==> config.mk <==
export PLATFORM = ihp-sg13g2
export DESIGN_NAME = contador_sincrono_decrescente
export DESIGN_NICKNAME = d
export VERILOG_FILES = /design/src/rtl/contador_sincrono_decrescente.sv
export SDC_FILE = /design/constraint.sdc
export NUM_CORES = 1
export LEC_CHECK = 0
export ABC_AREA = 0
export BUFFER_PORTS_ARGS = -buffer_cell sg13g2_buf_2
export CORE_AREA = 20 20 83 86
export DETAILED_ROUTE_END_ITERATION = 10
export DIE_AREA = 0 0 103 106
export MAX_ROUTING_LAYER = Metal4
export SLEW_MARGIN = 10
export SYNTH_ARGS = -nofsm -noshare
export SYNTH_HDL_FRONTEND = slang
export SYNTH_SLANG_ARGS = --single-unit
==> constraint.sdc <==
create_clock -name CK -period 1.1 [get_ports CK]
set_clock_uncertainty 0.15 [all_clocks]
set_input_delay 0.165 -clock CK [delete_from_list [all_inputs] [get_ports CK]]
set_output_delay 0.165 -clock CK [all_outputs]
set_load 0.01 [all_outputs]
==> src/rtl/contador_sincrono_decrescente.sv <==
// rtl/contador_sincrono_decrescente.sv - synchronous N-bit down counter with load, enable, modulus and borrow
module contador_sincrono_decrescente #(
    parameter int N   = 4,
    parameter int MOD = 16
) (
    input  logic         CK,
    input  logic         CLR,
    input  logic         LD,
    input  logic [N-1:0] D,
    input  logic         EN,
    output logic [N-1:0] Q,
    output logic         ZERO,
    output logic         BO
);

    // Highest legal count; with MOD == 2^N this is all-ones.
    localparam logic [N-1:0] MAX_V = N'(MOD - 1);

    logic [N-1:0] q_q;
    logic [N-1:0] q_d;
    logic         q_is_zero;

    assign q_is_zero = (q_q == '0);

    // Next count: clear beats load, load beats count, otherwise hold.
    always_comb begin
        q_d = q_q;
        if (LD) begin
            // Out-of-range loads saturate so the register never holds an illegal value.
            q_d = (D > MAX_V) ? MAX_V : D;
        end else if (EN) begin
            // Values above MAX_V (only possible through corruption) fall through
            // the plain decrement and walk back into range.
            q_d = q_is_zero ? MAX_V : (q_q - 1'b1);
        end
    end

    // Single state register with synchronous active-high clear.
    always_ff @(posedge CK) begin
        if (CLR) begin
            q_q <= '0;
        end else begin
            q_q <= q_d;
        end
    end

    assign Q    = q_q;
    assign ZERO = q_is_zero;
    // Borrow feeds the next stage's EN so it decrements on our wrap edge.
    assign BO   = EN & q_is_zero;

endmodule

==> run metrics, run 1 <==
outcome finished, final reports clean; total of max-cap violations 0; Tot GR Track Use 0.0230; Routed Antenna Nets 0; buffers and inverters on the worst path 1; Max Freq 950 MHz; die height 106 um; Mapped Cells 29; setup ws final 47.3 ps; tap cells 0; PD cells 592 nW/um2; clock-pin slew on the worst setup and hold paths 30 ps; max-slew violations 0; warnings from Yosys 1; Metal2 wire length 557 um; unrepaired setup endpoints after global routing yes; final setup vio count 0; part of the Yosys area used for sequential elements 0.437; # port buffers 13; maximum root-to-sink buffer count 2; clk sinks 4; peak supply drop 2790 uV; worst min-delay path class primary input to register; Netlist cell types 16; largest net degree at the start of global routing 8; critical path class register to output pin; DRC violation total after the first TritonRoute iteration 10; Top Ports 14; clock buffer count from CTS 3; final net count 62; gp weighted congestion 0.635; CORE AREA 3770 um2; Area Overhead vs Synth 44.9%; Startpoint Class register; CP Data Required Time 780 ps; first drt pass iteration count 3; vias in the first global route 265; top post-synthesis cells by area dfrbpq_1 44%, a21oi_1 8.1%, and4_1 6.5%; Crit-path slowest cell dfrbpq_2; WL Metal3 559 um; CTS root buffer buf_2; DP Worst Slack 142 ps; H-tree levels 1; Synth area leader dfrbpq_1; number of remaining DRC errors 0; Tmin final 1050 ps; Final Hold Viols 0; highest routing layer actually used Metal3; Worst Path Arrival 740 ps; diode count 0; Worst-Skew Late Latency 140 ps; share of cells above drive strength 1 0.423; P_leak 0.194 uW; max-fanout violation count 0; Final Util 0.172; first-pass GRT wire length 1720 um; flip-flop count of the largest register after layout 4; Final Power 384 uW; Die Wd 103 um; Critical Path Fanout Max 4; CTS tree done; final worst path period share 0.957; syn_area_per_cell 15.5 um2; routed vias/inst 4.62; DRT Wirelength 1120 um; worst slew pin tran 131 ps; Via Count 240; Slew HR 0.948; placed cell area 588 um2; flops & latches, synth 4; CP top delay family simple AND/OR/NAND/NOR gates; CTS Hold Buffers Added 0; post-route design area 650 um2; initial antenna violation count 0; filler instances 292; Initial Util 0.119; worst path cell trace nor3_2 -> nor2b_2 -> and2_1 -> buf_2; crit end category output pin; Routed Metal4 length 0 um; Row Count 16; die area 10900 um2; Max stage delay on crit path 200 ps; gr ovfl total 0; Synth top area share 0.437; Cell Area, Synth 448 um2; Wirelength per Cell 21.5 um
[where the power goes]
| part | internal (uW) | switching, uW |
|---|---|---|
| Sequential | 213 | 7.51 |
| Combinational | 38.9 | 33.2 |
| Clock | 53.2 | 38.6 |
[path summary, 6_finish.rpt]
kind	cells past startpoint	start	endpoint	slack [ps]
worst min register to register	3	Q[1]	Q[2]	250
worst max-delay path	4	Q[1]	BO	50
worst min-delay path	2	CLR	Q[0]	20
worst max register to register	5	Q[1]	Q[3]	140
[cell usage in the layout (no fill, tap or decap), drive strengths merged]
master | synthesis | routed
inv | 2 | 2
a21oi | 4 | 4
o21ai | 2 | 2
or2 | 2 | 2
and2 | 1 | 1
dfrbpq | 4 | 4
nor2 | 3 | 3
xnor2 | 1 | 1
nor3 | 1 | 1
buf | 0 | 20
nor4 | 2 | 2
and4 | 2 | 2
nor2b | 3 | 3
nand2 | 1 | 1
tiehi | 1 | 4
[per-layer routing]
metal   global-route usage  up-vias
Metal1                   -      145
Metal2              0.0340       95
Metal3              0.0316        0
Metal4                   0        0
Metal5                   -        -
[Yosys cell counts, drive strengths merged]
| master | number |
|---|---|
| nor3 | 1 |
| nand2 | 1 |
| or2 | 2 |
| nor2 | 3 |
| tiehi | 1 |
| inv | 2 |
| dfrbpq | 4 |
| xnor2 | 1 |
| a21oi | 4 |
| nor2b | 3 |
| nor4 | 2 |
| and4 | 2 |
| o21ai | 2 |
| and2 | 1 |
[repair_timing]
item	CTS	global route
endpoints found under the setup margin	1	2
setup buffers	2	2
pin swaps	1	1
gates resized for setup	0	3
gates cloned	0	0
[kinds of logic after synthesis]
group | after synthesis | share of synthesized area
other | 1 | 0.0162
AOI/OAI and AO/OA | 6 | 0.121
xor gates and xnor gates | 1 | 0.0324
buffers and inverters | 2 | 0.0243
DFF | 4 | 0.437
and+or+nand+nor | 15 | 0.368
[worst reg2reg max path: cells and delay by family, from the launching register on]
kind / cells / stage delay (ps)
DFF: 1 / 200
and+or+nand+nor: 2 / 240
AOI/OAI and AO/OA: 1 / 80
buffers and inverters: 2 / 160
[through the flow]
step	setup TNS, ps	hold slack (ps)	instances
finish	0	24.7	52
detailed placement	0	172	45
global route	-4.16	21.3	52
global placement	0	166	45
CTS	0	21.4	50
floorplan	0	67.7	32
[layout make-up]
type                       instances  area [um2]  area share
sequential                         4         201       0.310
multi-input combinational         22         234       0.360
clock buffer                       3        27.2      0.0419
inverter                           2        10.9      0.0168
timing repair buffer              17         147       0.226
tie                                4        29.0      0.0447
Note: power is estimated with default switching activity, not from simulation.
==> run 2: changes to the inputs <==
- RECOVER_POWER: not set -> 25
==> run metrics, run 2 (synthesized netlist as in run 1, its figures left out) <==
final setup vio count 0 (unchanged); switching share of power 0.207 (about the same); Initial Util 0.119 (unchanged); diode count 0 (unchanged); first-pass GRT wire length 1720 um (unchanged); flip-flop count of the largest register after layout 4 (unchanged); Worst-Skew Late Latency 140 ps (about the same); DRT Wirelength 1110 um (-0.27%); filler-free cell count of the finished design 52 (unchanged); Routed Antenna Nets 0 (unchanged); Row Count 16 (unchanged); H-tree levels 1 (unchanged); CTS tree done; initial antenna violation count 0 (unchanged); first drt pass iteration count 3 (unchanged); commonest non-fill, non-tap cell in the layout buf_2; DRC violation total after the first TritonRoute iteration 10 (unchanged); Tot GR Track Use 0.0230 (unchanged); placed insts 45 (unchanged); Top Ports 14 (unchanged); Tmin final 1050 ps (unchanged); register area 201 um2 (unchanged); die height 106 um (unchanged); CP Data Required Time 780 ps (about the same); Wirelength per Cell 21.4 um (-0.27%); peak supply drop 2790 uV (about the same); die area 10900 um2 (unchanged); final worst path period share 0.957 (unchanged); Via Count 240 (unchanged); routed vias/inst 4.62 (unchanged); commonest non-fill, non-tap cells in the layout 15 x buf_2, 5 x buf_1, 4 x tiehi, 4 x a21oi_1; worst slew pin tran 131 ps (unchanged); sequential power share 0.574 (about the same); Final Util 0.172 (-0.000480); cell-internal power 304 uW (-0.20%); unrepaired setup endpoints after global routing yes; number of remaining DRC errors 0 (unchanged); Area Overhead vs Synth 44.5%; total of max-cap violations 0 (unchanged); Worst Path Arrival 740 ps (about the same); gr ovfl total 0 (unchanged); share of cells above drive strength 1 0.404 (-0.0192); # port buffers 13 (unchanged); filler instances 292 (unchanged); Startpoint Class register; Switch Pwr 79.2 uW (about the same); outcome finished, final reports clean; clock buffer count from CTS 3 (unchanged); largest net degree at the start of global routing 8 (unchanged); clock-pin slew on the worst setup and hold paths 30 ps (about the same); vias in the first global route 265 (unchanged); gp weighted congestion 0.635 (unchanged); Clk pwr share 0.240 (about the same); crit end category output pin; Comb power frac 0.186 (-0.002); CORE AREA 3770 um2 (unchanged); final net count 62 (unchanged); Max Freq 950 MHz (unchanged); PD cells 592 nW/um2 (+0.10%); clk sinks 4 (unchanged); Final Hold Viols 0 (unchanged); CTS root buffer buf_2; max-fanout violation count 0 (unchanged); max-slew violations 0 (unchanged); Die Wd 103 um (unchanged); worst min-delay path class primary input to register; CTS Hold Buffers Added 0 (unchanged); critical path class register to output pin; maximum root-to-sink buffer count 2 (unchanged); Critical Path Fanout Max 4 (unchanged); tap cells 0 (unchanged); P_leak 0.194 uW (about the same); Slew HR 0.948 (unchanged); area of the multi-input gates 234 um2 (unchanged)
==> run 2: cell types whose count changed in the layout (fill, tap and decap cells not counted) <==
cell	change
buf_1	+1
buf_2	-1
==> run 2: final cells by class <==
type                            instances  share of cell area
Clock buffer                            3              0.0420
Multi-Input combinational cell         22               0.361
Inverter                                2              0.0168
Timing Repair Buffer                   17               0.224
Sequential cell                         4               0.311
Tie cell                                4              0.0448
==> run 2: layer usage <==
metal / vias up / GRT usage / wire length [um]
Metal1: 145 / - / -
Metal2: 95 / 0.0340 / 555
Metal3: 0 / 0.0316 / 557
Metal4: 0 / 0 / 0
Metal5: - / - / 0
==> run 2: what timing repair did <==
item / CTS / global route
pin swaps: 1 / 1
gates resized for setup: 0 / 3
setup buffers: 2 / 2
endpoints found under the setup margin: 1 / 2
==> run 2: final timing paths <==
path | startpoint | to | slack [ps] | depth (start not counted)
max | Q[1] | BO | 50 | 4
min | CLR | Q[0] | 20 | 2
max reg2reg | Q[1] | Q[3] | 140 | 5
min reg2reg | Q[1] | Q[2] | 250 | 3
==> run 2: power groups by stage <==
stage	registers (uW)	logic [uW]	clock network, uW
floorplan	221	32.0	0
global placement	220	65.1	0
detailed placement	220	65.4	0
CTS	218	69.4	94.7
global route	221	79.6	103
finish	220	71.5	92.0
==> run 2: metrics by stage <==
stage / worst slack [ps] / total power [uW] / setup TNS [ps] / cell area, um2 / hold WS, ps
finish: 47.3 / 384 / 0 / 648 / 24.7
global route: -4.16 / 404 / -4.16 / 648 / 21.3
global placement: 153 / 285 / 0 / 588 / 166
detailed placement: 142 / 285 / 0 / 588 / 172
CTS: 6.48 / 382 / 0 / 630 / 21.4
floorplan: 188 / 253 / 0 / 470 / 67.7
==> run 2: worst max-delay path: stages, from the launching register on <==
cell and delay, ps:
dfrbpq_2 200, nor3_2 100, nor2b_2 130, and2_1 90, buf_2 80
==> run 3: changes to the inputs <==
- PLACE_DENSITY: not set -> 0.32
==> run metrics, run 3 (synthesized netlist as in run 1, its figures left out) <==
Switch Pwr 78.1 uW (-1.4%); CTS root buffer buf_2; Routed Antenna Nets 0 (unchanged); Initial Util 0.119 (unchanged); unrepaired setup endpoints after global routing yes; Max stage delay on crit path 200 ps (about the same); final net count 61 (-1.6%); max-fanout violation count 0 (unchanged); Detail Placement HPWL 1010 um; Tot GR Track Use 0.0234 (+0.000406); CORE AREA 3770 um2 (unchanged); clk sinks 4 (unchanged); # port buffers 13 (unchanged); CP top delay family simple AND/OR/NAND/NOR gates; first-pass GRT wire length 1860 um (+8.0%); commonest non-fill, non-tap cells in the layout 16 x buf_2, 4 x tiehi, 4 x a21oi_1; Tmin final 1060 ps (+8.27 ps); gp weighted congestion 0.579 (-8.9%); peak supply drop 1990 uV (-29%); outcome finished, final reports clean; worst slew pin tran 139 ps (+7.65 ps); final worst path period share 0.964 (+0.00751); maximum root-to-sink buffer count 2 (unchanged); max-slew violations 0 (unchanged); die area 10900 um2 (unchanged); Final Power 380 uW (-0.93%); final setup vio count 0 (unchanged); number of remaining DRC errors 0 (unchanged); Row Count 16 (unchanged); CTS tree done; Final Hold Viols 0 (unchanged); Top Ports 14 (unchanged); vias in the first global route 279 (+5.3%); clock buffer count from CTS 3 (unchanged); R2R Setup Slk 190 ps (+50 ps); critical path class register to output pin; share of cells above drive strength 1 0.412 (+0.00792); Worst Path Arrival 750 ps (about the same); sequential power share 0.577 (+0.003); Max Freq 943 MHz (-0.78%); gr ovfl total 0 (unchanged); setup ws final 39.1 ps (-8.27 ps); clock-pin slew on the worst setup and hold paths 30 ps (about the same); crit end category output pin; filler-free cell count of the finished design 51 (-1.9%); initial antenna violation count 0 (unchanged); routed vias/inst 5.00 (+8.3%); DP Worst Slack 153 ps (+11.1 ps); worst path cell trace nor3_2 -> nor2b_2 -> and2_1 -> buf_2; worst min-delay path class primary input to register; P_leak 0.194 uW (about the same); buffers and inverters on the worst path 1 (unchanged); Critical Path Fanout Max 4 (unchanged); placed insts 46 (+2.2%); largest net degree at the start of global routing 8 (unchanged); die height 106 um (unchanged); H-tree levels 1 (unchanged); flip-flop count of the largest register after layout 4 (unchanged); DRC violation total after the first TritonRoute iteration 4 (-6); CP Data Required Time 780 ps (about the same); Wirelength per Cell 23.7 um (+11%); Die Wd 103 um (unchanged); total of max-cap violations 0 (unchanged); Area Overhead vs Synth 42.9%; commonest non-fill, non-tap cell in the layout buf_2; diode count 0 (unchanged); Startpoint Class register; first drt pass iteration count 2 (-1); Via Count 255 (+6.3%); PD cells 594 nW/um2 (+0.19%); Slew HR 0.945 (-0.00305); Comb power frac 0.185 (about the same); DRT Wirelength 1210 um (+8.7%); filler instances 293 (+0.34%); CTS Hold Buffers Added 0 (unchanged); tap cells 0 (unchanged); switching share of power 0.205 (-0.00107); Worst-Skew Late Latency 140 ps (about the same); Crit-path slowest cell dfrbpq_2; cell-internal power 302 uW (-0.80%); Clk pwr share 0.238 (-0.002)
==> run 3: power by group through the flow <==
stage / Clock (uW) / Sequential (uW) / Combinational, uW
floorplan: 0 / 221 / 32.0
global placement: 0 / 219 / 69.3
detailed placement: 0 / 220 / 68.0
CTS: 93.6 / 218 / 70.4
global route: 103 / 221 / 78.8
finish: 90.5 / 219 / 70.3
==> run 3: path summary, 6_finish.rpt <==
path                            from    to  depth (start not counted)
worst max-delay path            Q[2]    BO                          4
worst min-delay path             CLR  Q[0]                          2
worst max register to register  Q[2]  Q[3]                          4
worst min register to register  Q[1]  Q[1]                          2
==> run 3: cell type report <==
| type | instances | area, um2 | share of cell area |
|---|---|---|---|
| multi-input cells | 22 | 234 | 0.365 |
| flip-flops and latches | 4 | 200 | 0.312 |
| repair buffers | 16 | 140 | 0.218 |
| tie cells | 4 | 29.0 | 0.0453 |
| clock buffers | 3 | 27.2 | 0.0425 |
| inverters | 2 | 10.9 | 0.0170 |
==> run 3: repair_timing <==
action                     in CTS  in global routing
setup endpoints to repair       1                  1
gates resized for setup         0                  2
pin swaps                       1                  1
setup buffers                   1                  1
==> run 3: routing by layer <==
| layer | routed length [um] | track usage | up-vias |
|---|---|---|---|
| Metal1 | - | - | 144 |
| Metal2 | 658 | 0.0405 | 109 |
| Metal3 | 550 | 0.0280 | 2 |
| Metal4 | 1 | 0 | 0 |
| Metal5 | 0 | - | - |
==> run 3: through the flow <==
| stage | utilization | hold WS (ps) | setup TNS (ps) | area (um2) |
|---|---|---|---|---|
| 6_report | 0.170 | 36.3 | 0 | 640 |
| 5_1_grt | 0.170 | 35.0 | -5.01 | 640 |
| 4_1_cts | 0.167 | 34.7 | 0 | 630 |
| 3_5_place_dp | 0.158 | 180 | 0 | 595 |
| 3_3_place_gp | 0.158 | 185 | 0 | 595 |
| 2_1_floorplan | - | 67.7 | 0 | 470 |
